The PDK used here is ASAP7 with modified .lib files: the timing, capacitance and power values were changed, while the .lef, .gds and wire RC files are unchanged. All results below are for the modified .lib, and differ from what the original PDK gives.

===== src/rtl/pe_result_streamer_pkg.sv =====
// Shared types for the PE result streamer: framing FSM states, UART handshake
// states and the byte-type tag carried through a send.
package pe_pkg;

    localparam logic [7:0] DEFAULT_HEADER = 8'hA5;

    typedef enum logic [2:0] {
        ST_IDLE,
        ST_HDR,
        ST_RD,
        ST_CAP,
        ST_SEND,
        ST_CSUM,
        ST_FIN
    } state_e;

    typedef enum logic [1:0] {
        HS_IDLE,
        HS_REQ,
        HS_ACK,
        HS_WAIT
    } hs_state_e;

    typedef enum logic [1:0] {
        BT_HDR,
        BT_DATA,
        BT_CSUM
    } byte_type_e;

endpackage


===== src/rtl/pe_result_streamer_tx_handshake.sv =====
// One byte exchange with the UART tx: wait for idle, pulse tx_start, wait for
// tx_busy to rise (bounded by ACK_TIMEOUT) and then fall.
module tx_handshake
    import pe_pkg::*;
#(
    parameter int ACK_TIMEOUT = 32
) (
    input  logic clk,
    input  logic rst,
    input  logic send_i,
    input  logic tx_busy_i,
    output logic tx_start_o,
    output logic sent_o,
    output logic timeout_o
);

    localparam int CW = $clog2(ACK_TIMEOUT + 1);

    hs_state_e       hs_q, hs_d;
    logic [CW-1:0]   cnt_q, cnt_d;
    logic            tx_start_q, tx_start_d;

    // NOTE: every signal assigned here gets a default first so no latch is inferred.
    always_comb begin
        hs_d       = hs_q;
        cnt_d      = cnt_q;
        tx_start_d = 1'b0;
        sent_o     = 1'b0;
        timeout_o  = 1'b0;
        case (hs_q)
            HS_IDLE, HS_REQ: begin
                if (send_i || hs_q == HS_REQ) begin
                    if (!tx_busy_i) begin
                        tx_start_d = 1'b1;
                        cnt_d      = '0;
                        hs_d       = HS_ACK;
                    end else begin
                        hs_d = HS_REQ;
                    end
                end
            end
            HS_ACK: begin
                // Abort on the edge that makes the count visible as ACK_TIMEOUT.
                if (tx_busy_i) begin
                    hs_d = HS_WAIT;
                end else if (cnt_q == CW'(ACK_TIMEOUT - 1)) begin
                    timeout_o = 1'b1;
                    hs_d      = HS_IDLE;
                end else begin
                    cnt_d = cnt_q + 1'b1;
                end
            end
            HS_WAIT: begin
                if (!tx_busy_i) begin
                    sent_o = 1'b1;
                    hs_d   = HS_IDLE;
                end
            end
            default: hs_d = HS_IDLE;
        endcase
    end

    // NOTE: state registers use non-blocking assignments so all flops update together.
    always_ff @(posedge clk or posedge rst) begin
        if (rst) begin
            hs_q       <= HS_IDLE;
            cnt_q      <= '0;
            tx_start_q <= 1'b0;
        end else begin
            hs_q       <= hs_d;
            cnt_q      <= cnt_d;
            tx_start_q <= tx_start_d;
        end
    end

    assign tx_start_o = tx_start_q;

endmodule


===== src/rtl/pe_result_streamer.sv =====
// Streams memC out over the UART as HEADER, DEPTH data bytes, XOR checksum.
// Framing and addressing live here; the byte handshake is in tx_handshake.
module pe_result_streamer
    import pe_pkg::*;
#(
    parameter int         DEPTH       = 16,
    parameter int         AW          = 4,
    parameter logic [7:0] HEADER      = DEFAULT_HEADER,
    parameter int         ACK_TIMEOUT = 32
) (
    input  logic          clk,
    input  logic          rst,
    input  logic          start,
    output logic          mem_rd_en,
    output logic [AW-1:0] mem_addr,
    input  logic [7:0]    mem_rdata,
    output logic [7:0]    tx_data,
    output logic          tx_start,
    input  logic          tx_busy,
    output logic          busy,
    output logic          done,
    output logic          err,
    output logic [7:0]    checksum
);

    localparam logic [AW-1:0] LAST_ADDR = AW'(DEPTH - 1);

    state_e        state_q, state_d;
    byte_type_e    btype_q, btype_d;
    logic [AW-1:0] addr_q, addr_d;
    logic [7:0]    tx_data_q, tx_data_d;
    logic [7:0]    checksum_q, checksum_d;
    logic          err_q, err_d;
    logic          rd_en_q, rd_en_d;
    logic          done_q, done_d;
    logic          busy_q;
    logic          send, sent, timeout;

    always_comb begin
        state_d    = state_q;
        btype_d    = btype_q;
        addr_d     = addr_q;
        tx_data_d  = tx_data_q;
        checksum_d = checksum_q;
        err_d      = err_q;
        rd_en_d    = 1'b0;
        done_d     = 1'b0;
        send       = 1'b0;
        case (state_q)
            ST_IDLE: begin
                if (start) begin
                    state_d    = ST_HDR;
                    checksum_d = '0;
                    addr_d     = '0;
                    err_d      = 1'b0;
                end
            end
            ST_HDR: begin
                tx_data_d = HEADER;
                btype_d   = BT_HDR;
                send      = 1'b1;
                state_d   = ST_SEND;
            end
            ST_RD:  state_d = ST_CAP;
            ST_CAP: begin
                tx_data_d  = mem_rdata;
                checksum_d = checksum_q ^ mem_rdata;
                btype_d    = BT_DATA;
                send       = 1'b1;
                state_d    = ST_SEND;
            end
            ST_CSUM: begin
                tx_data_d = checksum_q;
                btype_d   = BT_CSUM;
                send      = 1'b1;
                state_d   = ST_SEND;
            end
            ST_SEND: begin
                if (timeout) begin
                    err_d   = 1'b1;
                    state_d = ST_IDLE;
                end else if (sent) begin
                    // The read strobe is registered on the edge that enters RD.
                    case (btype_q)
                        BT_HDR: begin
                            rd_en_d = 1'b1;
                            state_d = ST_RD;
                        end
                        BT_DATA: begin
                            if (addr_q == LAST_ADDR) begin
                                state_d = ST_CSUM;
                            end else begin
                                addr_d  = addr_q + 1'b1;
                                rd_en_d = 1'b1;
                                state_d = ST_RD;
                            end
                        end
                        default: begin
                            done_d  = 1'b1;
                            state_d = ST_FIN;
                        end
                    endcase
                end
            end
            ST_FIN: begin
                addr_d  = '0;
                state_d = ST_IDLE;
            end
            default: state_d = ST_IDLE;
        endcase
    end

    always_ff @(posedge clk or posedge rst) begin
        if (rst) begin
            state_q    <= ST_IDLE;
            btype_q    <= BT_HDR;
            addr_q     <= '0;
            tx_data_q  <= '0;
            checksum_q <= '0;
            err_q      <= 1'b0;
            rd_en_q    <= 1'b0;
            done_q     <= 1'b0;
            busy_q     <= 1'b0;
        end else begin
            state_q    <= state_d;
            btype_q    <= btype_d;
            addr_q     <= addr_d;
            tx_data_q  <= tx_data_d;
            checksum_q <= checksum_d;
            err_q      <= err_d;
            rd_en_q    <= rd_en_d;
            done_q     <= done_d;
            busy_q     <= (state_d != ST_IDLE);
        end
    end

    tx_handshake #(
        .ACK_TIMEOUT(ACK_TIMEOUT)
    ) u_tx_handshake (
        .clk       (clk),
        .rst       (rst),
        .send_i    (send),
        .tx_busy_i (tx_busy),
        .tx_start_o(tx_start),
        .sent_o    (sent),
        .timeout_o (timeout)
    );

    assign mem_rd_en = rd_en_q;
    assign mem_addr  = addr_q;
    assign tx_data   = tx_data_q;
    assign busy      = busy_q;
    assign done      = done_q;
    assign err       = err_q;
    assign checksum  = checksum_q;

endmodule


===== config.mk =====
export PLATFORM = asap7
export DESIGN_NAME = pe_result_streamer
export DESIGN_NICKNAME = d
export VERILOG_FILES = /design/src/rtl/pe_result_streamer_pkg.sv /design/src/rtl/pe_result_streamer_tx_handshake.sv /design/src/rtl/pe_result_streamer.sv
export SDC_FILE = /design/constraint.sdc
export NUM_CORES = 1
export LEC_CHECK = 0
export BC_NLDM_LIB_FILES = /design/modified/asap7sc7p5t_AO_RVT_FF_nldm_211120.lib /design/modified/asap7sc7p5t_INVBUF_RVT_FF_nldm_220122.lib /design/modified/asap7sc7p5t_OA_RVT_FF_nldm_211120.lib /design/modified/asap7sc7p5t_SIMPLE_RVT_FF_nldm_211120.lib /design/modified/asap7sc7p5t_SEQ_RVT_FF_nldm_220123.lib
export BUFFER_PORTS_ARGS = -buffer_cell BUFx2_ASAP7_75t_R
export CAP_MARGIN = 20
export CELL_PAD_IN_SITES_DETAIL_PLACEMENT = 1
export CELL_PAD_IN_SITES_GLOBAL_PLACEMENT = 1
export CORE_MARGIN = 1
export CORE_UTILIZATION = 46
export CORNER = BC
export DETAILED_ROUTE_END_ITERATION = 12
export GPL_ROUTABILITY_DRIVEN = 0
export PLACE_DENSITY = 0.82
export SLEW_MARGIN = 30
export SYNTH_ARGS = -nofsm -noshare
export SYNTH_HDL_FRONTEND = slang
export SYNTH_HIERARCHICAL = 1
export SYNTH_MINIMUM_KEEP_SIZE = 0
export SYNTH_SLANG_ARGS = --single-unit

===== constraint.sdc =====
# times in ps, capacitances in fF
create_clock -name clk -period 345 [get_ports clk]
set_input_delay 34.5 -clock clk [delete_from_list [all_inputs] [get_ports clk]]
set_output_delay 34.5 -clock clk [all_outputs]
set_load 0.5 [all_outputs]

===== asap7_excerpts/config.mk =====
# Excerpt of asap7/config.mk
# A value set with ?= is a default, which the design's own settings replace.
export DONT_USE_CELLS          = *x1p*_ASAP7* *xp*_ASAP7*
export DONT_USE_CELLS          += SDF* ICG*
export IO_PLACER_H             ?= M4
export IO_PLACER_V             ?= M5
export MIN_ROUTING_LAYER       ?= M2
export MIN_CLK_ROUTING_LAYER   ?= M4
export MAX_ROUTING_LAYER       ?= M7

===== asap7_excerpts/tech.lef =====
# Excerpt of asap7/lef/asap7_tech_1x_201209.lef
LAYER M2
  TYPE ROUTING ;
  DIRECTION HORIZONTAL ;
  WIDTH 0.018 ;
  PITCH 0.045 0.036 ;
END M2
LAYER M3
  TYPE ROUTING ;
  DIRECTION VERTICAL ;
  PITCH 0.036 ;
  WIDTH 0.018 ;
END M3
LAYER M4
  TYPE ROUTING ;
  DIRECTION HORIZONTAL ;
  PITCH 0.048 ;
  WIDTH 0.024 ;
END M4
LAYER M5
  TYPE ROUTING ;
  DIRECTION VERTICAL ;
  PITCH 0.048 ;
  WIDTH 0.024 ;
END M5
LAYER M6
  TYPE ROUTING ;
  DIRECTION HORIZONTAL ;
  PITCH 0.064 ;
  WIDTH 0.032 ;
END M6
LAYER M7
  TYPE ROUTING ;
  DIRECTION VERTICAL ;
  PITCH 0.064 ;
  WIDTH 0.032 ;
  TYPE ROUTING ;
  DIRECTION VERTICAL ;
END M7
# Excerpt of asap7/lef/asap7sc7p5t_28_R_1x_220121a.lef
SITE asap7sc7p5t
  CLASS CORE ;
  SIZE 0.054 BY 0.270 ;
END asap7sc7p5t

===== asap7_excerpts/setRC.tcl =====
# Excerpt of asap7/setRC.tcl
# Resistance in kohm and capacitance in fF, per um of wire. Final timing uses extracted values instead.
set_layer_rc -layer M2 -resistance 4.62311E-02 -capacitance 1.84542E-01
set_layer_rc -layer M3 -resistance 3.63251E-02 -capacitance 1.53955E-01
set_layer_rc -layer M4 -resistance 2.03083E-02 -capacitance 1.89434E-01
set_layer_rc -layer M5 -resistance 1.93005E-02 -capacitance 1.71593E-01
set_layer_rc -layer M6 -resistance 1.18619E-02 -capacitance 1.76146E-01
set_layer_rc -layer M7 -resistance 1.25311E-02 -capacitance 1.47030E-01
set_wire_rc -signal -resistance 3.23151E-02 -capacitance 1.73323E-01
set_wire_rc -clock -resistance 5.13971E-02 -capacitance 1.44549E-01

===== asap7_excerpts/modified/cells.lib =====
/* Modified .lib (not the original ASAP7 values) */
/* An excerpt, not the whole library; the values are the modified ones that the flow read. It holds,
   for a selection of cell families, the type with the most instances after synthesis of run 1. Some
   cells of the worst setup path after layout of run 1 are included. Some of that path's arcs have
   their delay table, with only the index points near the path's slews and loads. Of an arc's
   conditions, only those that set its delay on the path are kept. Further tables are examples, with
   their first few index points only. Units and nominal conditions, the same in each file, are given
   once. Everything else is left out. */
/* /design/modified/asap7sc7p5t_AO_RVT_FF_nldm_211120.lib (modified) */
library (asap7sc7p5t_AO_RVT_FF_nldm_211120) {
  delay_model : table_lookup;
  capacitive_load_unit (1,ff);
  leakage_power_unit : "1pW";
  time_unit : "1ps";
  voltage_unit : "1V";
  input_threshold_pct_fall : 50;
  input_threshold_pct_rise : 50;
  nom_voltage : 0.77;
  output_threshold_pct_fall : 50;
  output_threshold_pct_rise : 50;
  slew_lower_threshold_pct_fall : 10;
  slew_lower_threshold_pct_rise : 10;
  slew_upper_threshold_pct_fall : 90;
  slew_upper_threshold_pct_rise : 90;
  lu_table_template (delay_template_7x7_x1) {
    variable_1 : input_net_transition;
    variable_2 : total_output_net_capacitance;
  }
  power_lut_template (power_template_7x7_x1) {
    variable_1 : input_transition_time;
    variable_2 : total_output_net_capacitance;
  }
  cell (AO211x2_ASAP7_75t_R) {
    area : 0.23328;
    pin (Y) {
      direction : output;
      function : "(A1 * A2) + (B) + (C)";
      max_capacitance : 92.16;
      timing () {
        related_pin : "A2";
        timing_sense : positive_unate;
        timing_type : combinational;
        cell_rise (delay_template_7x7_x1) {
          index_1 ("10, 20, 40");
          index_2 ("1.44, 2.88");
          values ( \
            "36.0512, 40.6955", \
            "39.2838, 43.9045", \
            "44.8511, 49.5383" \
          );
        }
      }
    }
    pin (A1) {
      direction : input;
      capacitance : 0.98905;
      rise_capacitance : 0.973634;
      fall_capacitance : 0.98905;
    }
    pin (A2) {
      direction : input;
      capacitance : 0.937217;
      rise_capacitance : 0.928316;
      fall_capacitance : 0.937217;
    }
    pin (B) {
      direction : input;
      capacitance : 0.894746;
      rise_capacitance : 0.879583;
      fall_capacitance : 0.894746;
    }
    pin (C) {
      direction : input;
      capacitance : 0.934624;
      rise_capacitance : 0.934624;
      fall_capacitance : 0.932635;
    }
  }
  cell (AOI211x1_ASAP7_75t_R) {
    area : 0.17496;
    leakage_power () {
      value : 30.1385;
    }
    pin (Y) {
      direction : output;
      function : "(!A1 * !B * !C) + (!A2 * !B * !C)";
      max_capacitance : 46.08;
      internal_power () {
        related_pin : "C";
        when : "(!A1 * !A2 * !B)";
        rise_power (power_template_7x7_x1) {
          index_1 ("5, 10");
          index_2 ("0.72, 1.44, 2.88");
          values ( \
            "0.279696, 0.284573, 0.288966", \
            "0.273457, 0.276769, 0.281296" \
          );
        }
      }
    }
    pin (A1) {
      direction : input;
      capacitance : 0.906612;
      rise_capacitance : 0.898029;
      fall_capacitance : 0.906612;
    }
    pin (A2) {
      direction : input;
      capacitance : 0.98703;
      rise_capacitance : 0.971375;
      fall_capacitance : 0.98703;
    }
    pin (B) {
      direction : input;
      capacitance : 0.965322;
      rise_capacitance : 0.949174;
      fall_capacitance : 0.965322;
    }
    pin (C) {
      direction : input;
      capacitance : 1.04908;
      rise_capacitance : 1.04908;
      fall_capacitance : 1.04745;
    }
  }
}
/* /design/modified/asap7sc7p5t_INVBUF_RVT_FF_nldm_220122.lib (modified) */
library (asap7sc7p5t_INVBUF_RVT_FF_nldm_211120) {
  lu_table_template (delay_template_7x7_x1) {
    variable_1 : input_net_transition;
    variable_2 : total_output_net_capacitance;
  }
  power_lut_template (power_template_7x7_x1) {
    variable_1 : input_transition_time;
    variable_2 : total_output_net_capacitance;
  }
  cell (BUFx6f_ASAP7_75t_R) {
    area : 0.1458;
    leakage_power () {
      value : 247.883;
    }
    pin (Y) {
      direction : output;
      function : "A";
      max_capacitance : 184.32;
      timing () {
        related_pin : "A";
        timing_sense : positive_unate;
        timing_type : combinational;
        cell_rise (delay_template_7x7_x1) {
          index_1 ("5, 10");
          index_2 ("2.88, 5.76, 11.52");
          values ( \
            "12.7447, 14.6813, 18.03", \
            "14.5409, 16.4676, 19.7873" \
          );
        }
      }
    }
    pin (A) {
      direction : input;
      capacitance : 1.2665;
      rise_capacitance : 1.2665;
      fall_capacitance : 1.26314;
    }
  }
  cell (INVx1_ASAP7_75t_R) {
    area : 0.04374;
    leakage_power () {
      value : 28.0499;
    }
    pin (Y) {
      direction : output;
      function : "!A";
      max_capacitance : 46.08;
      timing () {
        related_pin : "A";
        timing_sense : negative_unate;
        timing_type : combinational;
        cell_rise (delay_template_7x7_x1) {
          index_1 ("5, 10, 20");
          index_2 ("0.72, 1.44, 2.88");
          values ( \
            "5.97175, 8.24243, 12.6888", \
            "7.67116, 10.176, 14.6023", \
            "10.0762, 13.4033, 18.6462" \
          );
        }
      }
      internal_power () {
        related_pin : "A";
        rise_power (power_template_7x7_x1) {
          index_1 ("5, 10, 20");
          index_2 ("0.72, 1.44");
          values ( \
            "0.170164, 0.175253", \
            "0.163839, 0.166902", \
            "0.166048, 0.167245" \
          );
        }
      }
    }
    pin (A) {
      direction : input;
      capacitance : 0.622182;
      rise_capacitance : 0.622147;
      fall_capacitance : 0.622182;
    }
  }
}
/* /design/modified/asap7sc7p5t_OA_RVT_FF_nldm_211120.lib (modified) */
library (asap7sc7p5t_OA_RVT_FF_nldm_211120) {
  lu_table_template (delay_template_7x7_x1) {
    variable_1 : input_net_transition;
    variable_2 : total_output_net_capacitance;
  }
  cell (OA21x2_ASAP7_75t_R) {
    area : 0.10206;
    leakage_power () {
      value : 58.0126;
    }
    pin (Y) {
      direction : output;
      function : "(A1 * B) + (A2 * B)";
      max_capacitance : 92.16;
    }
    pin (A1) {
      direction : input;
      capacitance : 0.680193;
      rise_capacitance : 0.671132;
      fall_capacitance : 0.680193;
    }
    pin (A2) {
      direction : input;
      capacitance : 0.713339;
      rise_capacitance : 0.713339;
      fall_capacitance : 0.713263;
    }
    pin (B) {
      direction : input;
      capacitance : 0.699953;
      rise_capacitance : 0.699953;
      fall_capacitance : 0.692177;
    }
  }
  cell (OAI21x1_ASAP7_75t_R) {
    area : 0.11664;
    pin (Y) {
      direction : output;
      function : "(!A1 * !A2) + (!B)";
      max_capacitance : 46.08;
      timing () {
        related_pin : "B";
        timing_sense : negative_unate;
        timing_type : combinational;
        when : "(!A1 * A2)";
        cell_rise (delay_template_7x7_x1) {
          index_1 ("20, 40, 80");
          index_2 ("0.72, 1.44, 2.88, 5.76");
          values ( \
            "11.6393, 14.3951, 18.7784, 25.7725", \
            "15.2978, 19.0453, 25.0244, 34.3068", \
            "20.4721, 25.3944, 33.3603, 45.9626" \
          );
        }
      }
    }
    pin (A1) {
      direction : input;
      capacitance : 1.36313;
      rise_capacitance : 1.36313;
      fall_capacitance : 1.34741;
    }
    pin (A2) {
      direction : input;
      capacitance : 1.18681;
      rise_capacitance : 1.18537;
      fall_capacitance : 1.18681;
    }
    pin (B) {
      direction : input;
      capacitance : 1.51678;
      rise_capacitance : 1.5161;
      fall_capacitance : 1.51678;
    }
  }
}
/* /design/modified/asap7sc7p5t_SIMPLE_RVT_FF_nldm_211120.lib (modified) */
library (asap7sc7p5t_SIMPLE_RVT_FF_nldm_250407) {
  lu_table_template (delay_template_7x7) {
    variable_1 : input_net_transition;
    variable_2 : total_output_net_capacitance;
  }
  cell (AND3x1_ASAP7_75t_R) {
    area : 0.08748;
    cell_leakage_power : 61.2582;
    leakage_power () {
      value : 61.2582;
    }
    pin (Y) {
      direction : output;
      function : "(A * B * C)";
      max_capacitance : 46.08;
      timing () {
        related_pin : "A";
        timing_sense : positive_unate;
        timing_type : combinational;
        cell_rise (delay_template_7x7) {
          index_1 ("5, 10");
          index_2 ("0.72, 1.44");
          values ( \
            "23.7309, 27.5878", \
            "25.6228, 29.4582" \
          );
        }
      }
    }
    pin (A) {
      direction : input;
      capacitance : 0.594523;
      rise_capacitance : 0.593704;
      fall_capacitance : 0.594523;
    }
    pin (B) {
      direction : input;
      capacitance : 0.557327;
      rise_capacitance : 0.557327;
      fall_capacitance : 0.547161;
    }
    pin (C) {
      direction : input;
      capacitance : 0.587329;
      rise_capacitance : 0.587329;
      fall_capacitance : 0.576465;
    }
  }
  cell (NAND2x1_ASAP7_75t_R) {
    area : 0.08748;
    cell_leakage_power : 35.0509;
    leakage_power () {
      value : 35.0509;
    }
    pin (Y) {
      direction : output;
      function : "(!A) + (!B)";
      max_capacitance : 46.08;
      timing () {
        related_pin : "A";
        timing_sense : negative_unate;
        timing_type : combinational;
        cell_rise (delay_template_7x7) {
          index_1 ("5, 10, 20");
          index_2 ("0.72, 1.44");
          values ( \
            "11.1671, 14.0504", \
            "13.5273, 16.4278", \
            "17.7038, 21.1549" \
          );
        }
      }
    }
    pin (A) {
      direction : input;
      capacitance : 0.852394;
      rise_capacitance : 0.852394;
      fall_capacitance : 0.825795;
    }
    pin (B) {
      direction : input;
      capacitance : 0.853634;
      rise_capacitance : 0.852363;
      fall_capacitance : 0.853634;
    }
  }
  cell (NOR2x1_ASAP7_75t_R) {
    area : 0.08748;
    cell_leakage_power : 26.1476;
    leakage_power () {
      value : 26.1476;
    }
    pin (Y) {
      direction : output;
      function : "(!A * !B)";
      max_capacitance : 46.08;
      timing () {
        related_pin : "B";
        timing_sense : negative_unate;
        timing_type : combinational;
        cell_rise (delay_template_7x7) {
          index_1 ("20, 40, 80");
          index_2 ("1.44, 2.88");
          values ( \
            "14.402, 19.8058", \
            "18.278, 25.3339", \
            "23.3885, 32.7033" \
          );
        }
      }
    }
    pin (A) {
      direction : input;
      capacitance : 1.18749;
      rise_capacitance : 1.1475;
      fall_capacitance : 1.18749;
    }
    pin (B) {
      direction : input;
      capacitance : 1.20357;
      rise_capacitance : 1.20357;
      fall_capacitance : 1.20143;
    }
  }
  cell (OR2x2_ASAP7_75t_R) {
    area : 0.08748;
    cell_leakage_power : 53.3995;
    leakage_power () {
      value : 53.3995;
    }
    pin (Y) {
      direction : output;
      function : "(A) + (B)";
      max_capacitance : 92.16;
    }
    pin (A) {
      direction : input;
      capacitance : 0.556895;
      rise_capacitance : 0.544666;
      fall_capacitance : 0.556895;
    }
    pin (B) {
      direction : input;
      capacitance : 0.554881;
      rise_capacitance : 0.554881;
      fall_capacitance : 0.554327;
    }
  }
  cell (OR4x2_ASAP7_75t_R) {
    area : 0.11664;
    pin (Y) {
      direction : output;
      function : "(A) + (B) + (C) + (D)";
      max_capacitance : 92.16;
      timing () {
        related_pin : "D";
        timing_sense : positive_unate;
        timing_type : combinational;
        cell_fall (delay_template_7x7) {
          index_1 ("10, 20, 40");
          index_2 ("1.44, 2.88, 5.76, 11.52");
          values ( \
            "30.1427, 33.191, 38.0643, 46.05", \
            "31.5065, 34.5533, 39.4301, 47.4218", \
            "33.9566, 37.0021, 41.8837, 49.8881" \
          );
        }
      }
    }
    pin (A) {
      direction : input;
      capacitance : 0.637244;
      rise_capacitance : 0.637244;
      fall_capacitance : 0.636131;
    }
    pin (B) {
      direction : input;
      capacitance : 0.595551;
      rise_capacitance : 0.584205;
      fall_capacitance : 0.595551;
    }
    pin (C) {
      direction : input;
      capacitance : 0.593333;
      rise_capacitance : 0.581502;
      fall_capacitance : 0.593333;
    }
    pin (D) {
      direction : input;
      capacitance : 0.610824;
      rise_capacitance : 0.597533;
      fall_capacitance : 0.610824;
    }
  }
  cell (TIEHIx1_ASAP7_75t_R) {
    area : 0.04374;
    cell_leakage_power : 0.579447;
    leakage_power () {
      value : 0.579447;
    }
    pin (H) {
      direction : output;
      function : "1";
    }
  }
  cell (XNOR2x2_ASAP7_75t_R) {
    area : 0.16038;
    cell_leakage_power : 134.298;
    leakage_power () {
      value : 134.298;
    }
    pin (Y) {
      direction : output;
      function : "(A * B) + (!A * !B)";
      max_capacitance : 92.16;
      timing () {
        related_pin : "A";
        timing_sense : non_unate;
        timing_type : combinational;
        cell_rise (delay_template_7x7) {
          index_1 ("5, 10, 20");
          index_2 ("1.44, 2.88");
          values ( \
            "20.3206, 22.5426", \
            "21.4529, 23.6802", \
            "23.4346, 25.6591" \
          );
        }
      }
    }
    pin (A) {
      direction : input;
      capacitance : 0.909082;
      rise_capacitance : 0.903697;
      fall_capacitance : 0.909082;
    }
    pin (B) {
      direction : input;
      capacitance : 0.852046;
      rise_capacitance : 0.852046;
      fall_capacitance : 0.771302;
    }
  }
}
/* /design/modified/asap7sc7p5t_SEQ_RVT_FF_nldm_220123.lib (modified) */
library (asap7sc7p5t_SEQ_RVT_FF_nldm_220123) {
  lu_table_template (delay_template_7x7) {
    variable_1 : input_net_transition;
    variable_2 : total_output_net_capacitance;
  }
  power_lut_template (passive_power_template_7x1) {
    variable_1 : input_transition_time;
  }
  cell (DFFASRHQNx1_ASAP7_75t_R) {
    area : 0.37908;
    leakage_power () {
      value : 85.802;
    }
    pin (QN) {
      direction : output;
      function : "IQN";
      max_capacitance : 46.08;
      timing () {
        related_pin : "CLK";
        timing_sense : non_unate;
        timing_type : rising_edge;
        cell_fall (delay_template_7x7) {
          index_1 ("10, 20, 40");
          index_2 ("1.44, 2.88, 5.76");
          values ( \
            "54.1515, 62.2999, 74.7231", \
            "57.7583, 65.9178, 78.3417", \
            "63.1077, 71.2553, 83.6893" \
          );
        }
      }
    }
    pin (CLK) {
      direction : input;
      capacitance : 0.372332;
      rise_capacitance : 0.372332;
      fall_capacitance : 0.372189;
      internal_power () {
        when : "(!D * !RESETN * !SETN * !QN)";
        rise_power (passive_power_template_7x1) {
          index_1 ("5, 10");
          values ( \
            "0.29436, 0.290101" \
          );
        }
      }
    }
    pin (D) {
      direction : input;
      capacitance : 0.461337;
      rise_capacitance : 0.461337;
      fall_capacitance : 0.459178;
    }
    pin (RESETN) {
      direction : input;
      capacitance : 0.594153;
      rise_capacitance : 0.594153;
      fall_capacitance : 0.592224;
    }
    pin (SETN) {
      direction : input;
      capacitance : 0.8617;
      rise_capacitance : 0.859961;
      fall_capacitance : 0.8617;
    }
    ff (IQN,IQNN) {
      clear : "!SETN";
      clocked_on : "CLK";
      next_state : "!D";
      preset : "!RESETN";
    }
  }
}

Results with the modified .lib:
=== Use of the excerpt's cells after synthesis of run 1 ===
{| class="wikitable"
|+ Instances and area
! library cell !! count !! area of all instances (µm²)
|-
| DFFASRHQNx1 || 38 || 14.405
|-
| INVx1 || 37 || 1.618
|-
| AND3x1 || 12 || 1.050
|-
| OA21x2 || 11 || 1.123
|-
| AOI211x1 || 9 || 1.575
|-
| OR2x2 || 8 || 0.700
|-
| NOR2x1 || 6 || 0.525
|-
| BUFx6f || 4 || 0.583
|-
| OAI21x1 || 3 || 0.350
|-
| NAND2x1 || 2 || 0.175
|-
| TIEHIx1 || 2 || 0.087
|-
| AO211x2 || 1 || 0.233
|-
| XNOR2x2 || 1 || 0.160
|-
| OR4x2 || 1 || 0.117
|-
| types not in the excerpt (29) || 78 || 8.981
|-
| all cells || 213 || 31.682
|}

=== Slew, load and delay along the final worst setup path of run 1 ===
Extracted parasitics: loads include the wires, and delays are computed at the effective capacitance, not at the whole load.

* Kind: flip-flop to flip-flop
* Clock arrival at the launching flip-flop: 41.0 ps

{| class="wikitable"
|+ Arc by arc
! library cell !! timing arc !! edge in and out !! input wire delay (ps) !! input slew (ps) !! load (fF) !! cell delay (ps)
|-
| DFFASRHQNx1 || CLK->QN || rise->fall || 0.0 || 21.9 || 4.20 || 71.9
|-
| OR3x1 || A->Y || fall->fall || 0.4 || 44.9 || 3.29 || 32.8
|-
| OR4x2 || D->Y || fall->fall || 0.2 || 20.8 || 5.15 || 38.3
|-
| NOR2x1 || B->Y || fall->rise || 0.3 || 21.4 || 1.82 || 16.1
|-
| AOI21x1 || A2->Y || rise->fall || 0.1 || 21.0 || 2.01 || 19.4
|-
| OA21x2 || A1->Y || fall->fall || 0.1 || 33.4 || 3.77 || 40.7
|-
| OAI21x1 || B->Y || fall->rise || 0.4 || 22.8 || 1.78 || 16.1
|-
| AO211x2 || A2->Y || rise->rise || 0.1 || 32.8 || 0.50 || 39.8
|}

* Arrival: 317.8 ps
* Required time: 372.0 ps
* Slack: 54.1 ps

Results with the modified .lib:
==> out/summary.txt, run 1 <==
Avg Cell Area, Syn: 0.1487 um^2
Post-synthesis sequential area ratio: 45.47%
Worst-Skew Late Latency: 42 ps
Cell area after synthesis: 31.68 um^2
I/O pin count: 37
Die H: 10.30 um
Peak VDD IR: 3.042 mV
Root buffer cell: BUFx2
Fmax: 3438 MHz
CTS tree: done
FP Rows: 30
DRT M2 WL: 242 um
Most used DFF post-synth: DFFASRHQNx1
Critical path capture point type: flip-flop
Gr ovfl total: 0
Area Growth Syn to Fin: 17.95%
Antenna Cells: 0
Clk slew on worst S/H paths: 24 ps
Post-DP HPWL: 466.3 um
Pwr/cell area: 15630 mW/mm^2
# port buffers: 36
Period utilization: 84.31%
Status: finished, final reports clean
CTS Buffer Depth: 2
Share of cells above drive strength 1: 36.36%
Fin Hold WS: 8.847 ps
Ys Warns: 33
Power, Total: 0.5841 mW
Final Instance Count excl. Fillers: 346
CTS Sinks: 38
Least-Margin Pin Slew: 166.7 ps
Critical-path top delay cell: DFFASRHQNx1
RSZ-0062 raised after global routing: false
Hold Vio Cnt, Final: 0
CORE AREA: 66.92 um^2
Distinct cells, synth: 43
Cts bufs inserted: 5
Post-route DRC: 0
PostCTS Resize Cnt: 0
WP data required: 372 ps
FFs w/ async S/R, synth: 100.0%
DRT antenna net count: 0
M3 wire length: 320 um
Critical path class: flip-flop to flip-flop
Die Width: 10.30 um
Synth top area cells: DFFASRHQNx1 45%, INVx1 5.1%, AOI211x1 5.0%
M4 routed WL: 42 um
CP Data Arrival Time: 318 ps
Via density: 6.538
Crit path cell chain: OR3x1 -> OR4x2 -> NOR2x1 -> AOI21x1 -> OA21x2 -> OAI21x1 -> AO211x2
Vias in the first global route: 2193
Synth Register Bits: 38
Critical Path Max Stage Delay: 72 ps
Most frequent cells in the layout: 44 x BUFx2, 38 x DFFASRHQNx1, 38 x TIEHIx1
Drt pass-1 iters: 4
Global-route wire length before repair: 1.035 mm
Clk_skew: 3.339 ps
Pin count of the biggest net entering global routing: 30
Final nets: 298
Gate count after technology mapping: 213
Post-route minimum period: 290.9 ps
Detailed Route WL: 623 um
Max Used Layer: M5
Drt wl/cell: 1.801 um
Critical Path Start Type: flip-flop
Commonest non-fill, non-tap cell in the layout: BUFx2
Placed cells: 338
Leak: 11.29 nW
H-tree depth: 2
Die area: 106.1 um^2
Gr usage total: 7.464%
Pins Over Slew Limit: 0
Vias post-DR: 2262
Crit-path max FO: 6
Final Setup Violations: 0
Max Cap Violations: 0
Cell accounting for the most synthesized area: DFFASRHQNx1
Drt initial violations: 51
Initial Util: 47.34%
HP Class: primary input to asynchronous set/reset pin
Slew margin rel.: 47.92%
Fin util: 55.84%
TNS Setup: 0 ps
Area fraction of the dominant cell type after synthesis: 45.47%
## path summary, 6_finish.rpt
kind | startpoint | to | slack (ps) | cells after the start
setup / recovery | u_tx_handshake/cnt_q[0] | mem_addr[1] | 54 | 7
hold / removal | rst | u_tx_handshake/cnt_q[3] | 9 | 3
setup reg to reg | u_tx_handshake/cnt_q[0] | mem_addr[1] | 54 | 7
hold reg to reg | err | err | 56 | 1
max in group asynchronous | rst | tx_data[6] | 276 | 3
min in group clk | tx_busy | u_tx_handshake/hs_q[0] | 16 | 2
## worst max-delay path: cells and delay by family (launching register included)
| kind | cells | cell delay, ps |
|---|---|---|
| AO/OA/AOI/OAI | 4 | 116 |
| flip-flops | 1 | 72 |
| AND/OR/NAND/NOR | 3 | 87 |
## cells by family (layout without fill, tap and decap cells)
logic type	count (synthesis)	count (layout)	share of synthesized area (%)
AOI/OAI and AO/OA	60	60	25.45
and+or+nand+nor	60	60	18.59
buffers and inverters	52	89	9.710
DFF	38	38	45.47
other	2	38	0.2761
xor gates and xnor gates	1	1	0.5062
## final cells by class
type / count / area [um^2]
repair buffers: 40 / 2.960
clock buffers: 7 / 0.5103
fillers: 508 / 29.55
well taps: 60 / 1.750
multi-input cells: 121 / 14.11
tie cells: 38 / 1.662
flip-flops and latches: 38 / 14.41
inverters: 42 / 1.968
## per-layer routing
metal / vias to the layer above / GRT usage, %
M7: - / 0
M6: 0 / 0
M5: 0 / 2.025
M4: 29 / 2.283
M3: 103 / 15.77
M2: 1280 / 16.15
M1: 850 / -
## metrics by stage
stage / worst slack (ps) / instance area, um^2
2_1_floorplan: 61.25 / 33.26
3_3_place_gp: 61.85 / 36.79
6_report: 54.12 / 37.37
3_5_place_dp: 57.43 / 36.79
5_1_grt: 45.29 / 37.37
4_1_cts: 53.38 / 37.37
## power by group
part	leakage, nW	total [mW]	switching, mW	internal (mW)
clock network	0.289	0.0622	0.0429	0.0193
registers	1.82	0.220	0.0463	0.174
logic	9.18	0.302	0.160	0.142
total	11.3	0.584	0.249	0.335
## state kept, by name (all words and copies together), names as in the netlist
signal                     cells
err                            1
busy                           1
checksum                       8
u_tx_handshake/cnt_q           6
mem_rd_en                      1
u_tx_handshake/tx_start_o      1
u_tx_handshake/hs_q            2
btype_q                        2
mem_addr                       4
tx_data                        8
state_q                        3
done                           1
## cells in the mapped netlist, types with 4 or more instances
| library cell | instances |
|---|---|
| AND2x2 | 7 |
| AND3x1 | 12 |
| AND4x1 | 6 |
| AO21x1 | 4 |
| AO21x2 | 4 |
| AO22x1 | 4 |
| AOI211x1 | 9 |
| AOI22x1 | 5 |
| BUFx6f | 4 |
| DFFASRHQNx1 | 38 |
| INVx1 | 37 |
| NOR2x1 | 6 |
| OA21x2 | 11 |
| OA22x2 | 4 |
| OR2x2 | 8 |
| OR3x1 | 8 |
## timing repair
action / in CTS / in global routing
hold endpoints to repair: 9 / 0
setup buffers: 0 / 0
hold buffers: 1 / 0
Note: power is estimated with default switching activity, not from simulation.
==> run 2: changes to the inputs <==
--- a/config.mk
+++ b/config.mk
@@ -11,11 +11,11 @@
 export CELL_PAD_IN_SITES_DETAIL_PLACEMENT = 1
 export CELL_PAD_IN_SITES_GLOBAL_PLACEMENT = 1
 export CORE_MARGIN = 1
-export CORE_UTILIZATION = 46
+export CORE_UTILIZATION = 42
 export CORNER = BC
 export DETAILED_ROUTE_END_ITERATION = 12
 export GPL_ROUTABILITY_DRIVEN = 0
-export PLACE_DENSITY = 0.82
+export PLACE_DENSITY = 0.79
 export SLEW_MARGIN = 30
 export SYNTH_ARGS = -nofsm -noshare
 export SYNTH_HDL_FRONTEND = slang
==> constraint.sdc (replaced) <==
# times in ps, capacitances in fF
create_clock -name clk -period 256 [get_ports clk]
set_input_delay 25.6 -clock clk [delete_from_list [all_inputs] [get_ports clk]]
set_output_delay 25.6 -clock clk [all_outputs]
set_load 0.5 [all_outputs]
Results with the modified .lib:
==> run 2 against run 1 <==
  * Final cell count is 7.8% higher
  * Total power is 49% higher
  * Routed wire length is 5.1% higher
  * Fmax is 14% higher
  * Die area is 7.6% higher
  * First-iteration DRC count is 18% lower
  * Clock skew is 0.55 ps higher
  * Design area is 6.5% higher
  * Clock-buffer cell count stayed put
  * Utilization is 0.80 points lower
  * Register-to-register slack worse by 53 ps
==> out/summary.txt, run 2 (same netlist as run 1, synthesis figures left out) <==
Status: finished, final reports clean
H-tree depth: 2 (unchanged)
Crit path max-delay family: compound AO/OA/AOI/OAI gates
Critical path class: flip-flop to flip-flop
Drt wl/cell: 1.756 um (-2.5%)
Vias post-DR: 2402 (+6.2%)
Vias in the first global route: 2394 (+9.2%)
Die H: 10.69 um (+3.7%)
Placed cells: 356 (+5.3%)
Critical path capture point type: flip-flop
DRT antenna net count: 0 (unchanged)
Design Area, Final: 39.80 um^2 (+6.5%)
Fill cells: 539 (+6.1%)
CP bufs+invs: 0 (unchanged)
Power, Total: 0.8703 mW (+49%)
Hold Vio Cnt, Final: 0 (unchanged)
WP data required: 283 ps (-89 ps)
Critical-path top delay cell: DFFASRHQNx1
Final Instance Count excl. Fillers: 373 (+7.8%)
Share of cells above drive strength 1: 41.48% (+5.1 points)
Post-route DRC: 0 (unchanged)
Fin Hold WS: 5.795 ps (-3.052 ps)
Drt initial violations: 42 (-18%)
Post-DP HPWL: 502.6 um (+7.8%)
CTS Sinks: 38 (unchanged)
RR Startpoint: u_tx_handshake/cnt_q[0]
Die area: 114.2 um^2 (+7.6%)
Crit-path max FO: 3 (-3)
RSZ-0062 raised after global routing: true
I/O pin count: 37 (unchanged)
PnR worst setup slack: 1.174 ps (-52.94 ps)
Worst setup path startpoint: u_tx_handshake/cnt_q[0]
Final nets: 322 (+8.1%)
Drt pass-1 iters: 2 (-2)
Most frequent cells in the layout: 44 x BUFx2, 38 x DFFASRHQNx1, 38 x TIEHIx1
Via density: 6.440 (-1.5%)
Global-route wire length before repair: 1.079 mm (+4.3%)
Commonest non-fill, non-tap cell in the layout: BUFx2
Pin count of the biggest net entering global routing: 30 (unchanged)
Detailed Route WL: 655 um (+5.1%)
Pins Over Slew Limit: 0 (unchanged)
Root buffer cell: BUFx2
Initial Util: 43.81% (-3.5 points)
Crit path cell chain: OR3x1 -> OR4x2 -> NOR2x1 -> AOI21x1 -> OA21x2 -> OAI21x1 -> AO211x2
Area Growth Syn to Fin: 25.63%
Clk slew on worst S/H paths: 26 ps (+2 ps)
CORE AREA: 72.32 um^2 (+8.1%)
Period utilization: 99.54% (+15 points)
FP Rows: 31 (+3.3%)
Critical Path Start Type: flip-flop
CTS tree: done
# port buffers: 36 (unchanged)
Gr ovfl total: 0 (unchanged)
DP Area: 38.24 um^2 (+4.0%)
Least-Margin Pin Slew: 161.4 ps (-5.234 ps)
Setup WS pre-CTS: 2.958 ps (-54.47 ps)
CTS Buffer Depth: 2 (unchanged)
Slew margin rel.: 49.56% (+1.6 points)
Die Width: 10.69 um (+3.7%)
Peak VDD IR: 3.948 mV (+30%)
Pwr/cell area: 21870 mW/mm^2 (+40%)
HP Class: primary input to flip-flop
Leak: 13.75 nW (+22%)
Gr usage total: 7.340% (-0.12 points)
Hold path startpoint: tx_busy
Final Setup Violations: 0 (unchanged)
Fmax: 3924 MHz (+14%)
Post-route minimum period: 254.8 ps (-36.06 ps)
Clk_skew: 3.887 ps (+0.5483 ps)
Critical Path Max Stage Delay: 59 ps (-13 ps)
CP Data Arrival Time: 282 ps (-36 ps)
Worst-Skew Late Latency: 43 ps (about the same)
Max Cap Violations: 0 (unchanged)
Antenna Cells: 0 (unchanged)
Cts bufs inserted: 5 (unchanged)
run 2: final cells by class:
cell class / instances / area [um^2] / share of cell area [%]
clock inverter: 1 / 0.07290 / 0.1832
multi-input combinational: 121 / 14.17 / 35.60
timing repair buffer: 64 / 5.045 / 12.67
sequential: 38 / 14.41 / 36.19
inverter: 42 / 1.968 / 4.945
clock buffer: 7 / 0.6707 / 1.685
tap: 62 / 1.808 / 4.542
tie: 38 / 1.662 / 4.176
run 2: worst paths after layout:
path	endpoint	slack (ps)	depth (start not counted)
max	mem_addr[1]	1	7
min reg2reg	err	54	1
min	u_tx_handshake/hs_q[0]	6	2
max reg2reg	mem_addr[1]	1	7
max in group asynchronous	checksum[3]	199	3
min in group asynchronous	u_tx_handshake/cnt_q[5]	12	4
run 2: where the power goes:
group | switching (mW) | leakage (nW) | internal, mW
Sequential | 0.0457 | 1.82 | 0.234
Combinational | 0.250 | 11.4 | 0.235
Clock | 0.0626 | 0.507 | 0.0436
run 2: what timing repair did:
action / CTS / global route
endpoints found under the hold margin: 9 / 0
endpoints found under the setup margin: 1 / 5
pin swaps: 3 / 1
resized for setup: 0 / 1
setup buffers: 4 / 3
hold buffers: 2 / 0
run 2: through the flow:
step                TNS, ps  util, %
finish                    0    55.04
global route         -12.56    55.04
CTS                 -0.3235    54.60
detailed placement        0    52.88
global placement          0    52.88
floorplan            -162.8        -
run 2: worst register-to-register path, stage by stage, from the launching register on:
cell and delay [ps]:
DFFASRHQNx1 59, OR3x1 24, OR4x2 30, NOR2x1 14, AOI21x1 17, OA21x2 38
OAI21x1 16, AO211x2 40
run 2: metal layers:
layer	vias up	global-route usage (%)	wire, um
M5	0	1.875	26
M2	1361	15.18	239
M4	32	2.560	49
M1	899	-	-
M3	110	15.95	340
M7	-	0	0
M6	0	0	0
==> run 3: changes to the inputs <==
--- a/config.mk
+++ b/config.mk
@@ -11,11 +11,11 @@
 export CELL_PAD_IN_SITES_DETAIL_PLACEMENT = 1
 export CELL_PAD_IN_SITES_GLOBAL_PLACEMENT = 1
 export CORE_MARGIN = 1
-export CORE_UTILIZATION = 42
+export CORE_UTILIZATION = 40
 export CORNER = BC
 export DETAILED_ROUTE_END_ITERATION = 12
 export GPL_ROUTABILITY_DRIVEN = 0
-export PLACE_DENSITY = 0.79
+export PLACE_DENSITY = 0.76
 export SLEW_MARGIN = 30
 export SYNTH_ARGS = -nofsm -noshare
 export SYNTH_HDL_FRONTEND = slang
Results with the modified .lib:
==> run 3 against run 2 <==
  * Sequential power hardly changed
  * Clock power shrank 6%
  * Utilization is 3.5 points lower
  * Final cell count down 0.80%
  * Global-route usage down 0.67 points
  * Critical path type unchanged
  * Critical endpoint unchanged
  * Largest cell class unchanged
  * Largest power group unchanged
  * Highest routed layer unchanged
==> out/summary.txt, run 3 (same netlist as run 1, synthesis figures left out) <==
Status: finished, final reports clean
Share of cells above drive strength 1: 41.50% (about the same)
Clk slew on worst S/H paths: 27 ps (+2 ps)
RSZ-0062 raised after global routing: true
Pins Over Slew Limit: 0 (unchanged)
HP Class: primary input to flip-flop
Root buffer cell: BUFx2
Routing usage on M4: 1.939% (-0.62 points)
WP depth: 7 (unchanged)
Crit-path max FO: 3 (unchanged)
Drt wl/cell: 1.741 um (-0.88%)
Gr ovfl total: 0 (unchanged)
Crit path cell chain: OR3x1 -> OR4x2 -> NOR2x2 -> AOI21x1 -> OA21x2 -> OAI21x1 -> AO211x2
Pwr/cell area: 21510 mW/mm^2 (-1.6%)
Grt M2 use: 14.66% (-0.52 points)
DRT M2 WL: 252 um (+5.4%)
CORE AREA: 76.52 um^2 (+5.8%)
M4 routed WL: 41 um (-16%)
Fill cells: 550 (+2.0%)
Worst-Skew Late Latency: 42 ps (about the same)
Final Setup Violations: 0 (unchanged)
Critical path class: flip-flop to flip-flop
Design Area, Final: 39.44 um^2 (-0.92%)
Hold depth: 2 (unchanged)
Reg2Reg Setup Slack: 1 ps (about the same)
Critical path capture point type: flip-flop
Die Width: 10.90 um (+2.0%)
Most frequent cells in the layout: 43 x BUFx2, 38 x DFFASRHQNx1, 38 x TIEHIx1
Leak: 13.41 nW (-2.5%)
CP bufs+invs: 0 (unchanged)
Switching share of total power: 41.74% (+0.64 points)
Die H: 10.90 um (+2.0%)
RR Startpoint: u_tx_handshake/cnt_q[1]
Fin Hold WS: 4.621 ps (-1.173 ps)
Slew margin rel.: 47.92% (-1.6 points)
Critical Path Start Type: flip-flop
# port buffers: 36 (unchanged)
Comb pwr share: 55.1% (-0.5 points)
CTS Sinks: 38 (unchanged)
Drt pass-1 iters: 4 (+2)
Period utilization: 99.61% (about the same)
H-tree depth: 2 (unchanged)
Least-Margin Pin Slew: 166.7 ps (+5.253 ps)
Crit path max-delay family: compound AO/OA/AOI/OAI gates
Fmax: 3922 MHz (about the same)
Cts bufs inserted: 5 (unchanged)
Hold Vio Cnt, Final: 0 (unchanged)
Critical Path Max Stage Delay: 59 ps (about the same)
Commonest non-fill, non-tap cell in the layout: BUFx2
Setup WS pre-CTS: -1.154 ps (-4.112 ps)
FP Rows: 32 (+3.2%)
Int Pwr: 0.4943 mW (-3.6%)
Post-route minimum period: 255.0 ps (+0.1776 ps)
Post-DP HPWL: 481.6 um (-4.2%)
Global-route wire length before repair: 1.036 mm (-4.0%)
Via density: 6.362 (-1.2%)
M3 usage: 13.70% (-2.3 points)
Post-route DRC: 0 (unchanged)
Initial Util: 41.41% (-2.4 points)
I/O pin count: 37 (unchanged)
Sequential power share: 33.1% (+0.9 points)
Clock power share: 11.8% (-0.4 points)
DRT antenna net count: 0 (unchanged)
Pin count of the biggest net entering global routing: 30 (unchanged)
Net switching power: 0.3542 mW (-0.99%)
Vias post-DR: 2354 (-2.0%)
Vias in the first global route: 2200 (-8.1%)
R2r endpoint: mem_addr[1]
M3 wire length: 327 um (-3.8%)
CTS Buffer Depth: 2 (unchanged)
Power, Total: 0.8485 mW (-2.5%)
WP data required: 282 ps (about the same)
TNS Setup: 0 ps (unchanged)
Drt initial violations: 44 (+4.8%)
Gr usage total: 6.669% (-0.67 points)
Top Usage Layer GRT: M2
Die area: 118.8 um^2 (+4.0%)
Hold path startpoint: tx_busy
Peak VDD IR: 3.552 mV (-10%)
Clk_skew: 3.523 ps (-0.3644 ps)
DP Area: 38.04 um^2 (-0.53%)
Critical-path top delay cell: DFFASRHQNx1
Final nets: 317 (-1.6%)
Hold Path Sink: u_tx_handshake/hs_q[0]
CTS tree: done
Max Cap Violations: 0 (unchanged)
CP Data Arrival Time: 281 ps (about the same)
Detailed Route WL: 644 um (-1.7%)
Antenna Cells: 0 (unchanged)
Area Growth Syn to Fin: 24.48%
PnR worst setup slack: 0.9961 ps (-0.1776 ps)
Worst R2R Path Depth: 7 (unchanged)
-- run 3: stage by stage --
stage	instances	util, %
floorplan	249	-
global placement	355	49.71
detailed placement	355	49.71
CTS	367	51.03
global route	370	51.54
finish	370	51.54
-- run 3: worst max path at each step --
| stage | start | endpoint | slack [ps] |
|---|---|---|---|
| global route | u_tx_handshake/cnt_q[2] | mem_addr[1] | -7 |
| CTS | u_tx_handshake/cnt_q[1] | mem_addr[1] | -2 |
| finish | u_tx_handshake/cnt_q[1] | mem_addr[1] | 1 |
| global placement | u_tx_handshake/hs_q[0] | mem_addr[1] | 3 |
| detailed placement | u_tx_handshake/hs_q[0] | mem_addr[1] | -1 |
| floorplan | state_q[2] | u_tx_handshake/cnt_q[3] | -24 |
-- run 3: routing by layer --
metal  share of wire [%]  vias up
M7                     0        -
M6                     0        0
M5                   3.4        0
M4                   6.4       32
M3                    51      113
M2                    39     1320
M1                     -      889
-- run 3: power groups by stage --
stage | clock network (mW) | registers, mW | logic, mW
finish | 0.0998 | 0.281 | 0.468
global route | 0.108 | 0.285 | 0.494
CTS | 0.103 | 0.281 | 0.456
detailed placement | 0 | 0.286 | 0.445
global placement | 0 | 0.284 | 0.443
floorplan | 0 | 0.299 | 0.346
-- run 3: final cells by class --
| type | count | area, um^2 | area share, % |
|---|---|---|---|
| well taps | 64 | 1.866 | 4.732 |
| multi-input cells | 121 | 14.24 | 36.12 |
| repair buffers | 59 | 4.607 | 11.68 |
| clock buffers | 7 | 0.5978 | 1.516 |
| flip-flops and latches | 38 | 14.41 | 36.52 |
| tie cells | 38 | 1.662 | 4.214 |
| clock inverters | 1 | 0.07290 | 0.1848 |
| inverters | 42 | 1.983 | 5.028 |
-- run 3: repair_timing --
item,CTS,global route
setup buffers,2,3
pin swaps,4,1
setup endpoints to repair,1,6
hold endpoints to repair,9,0
gates resized for setup,1,3
hold buffers,2,0
gates cloned,0,0
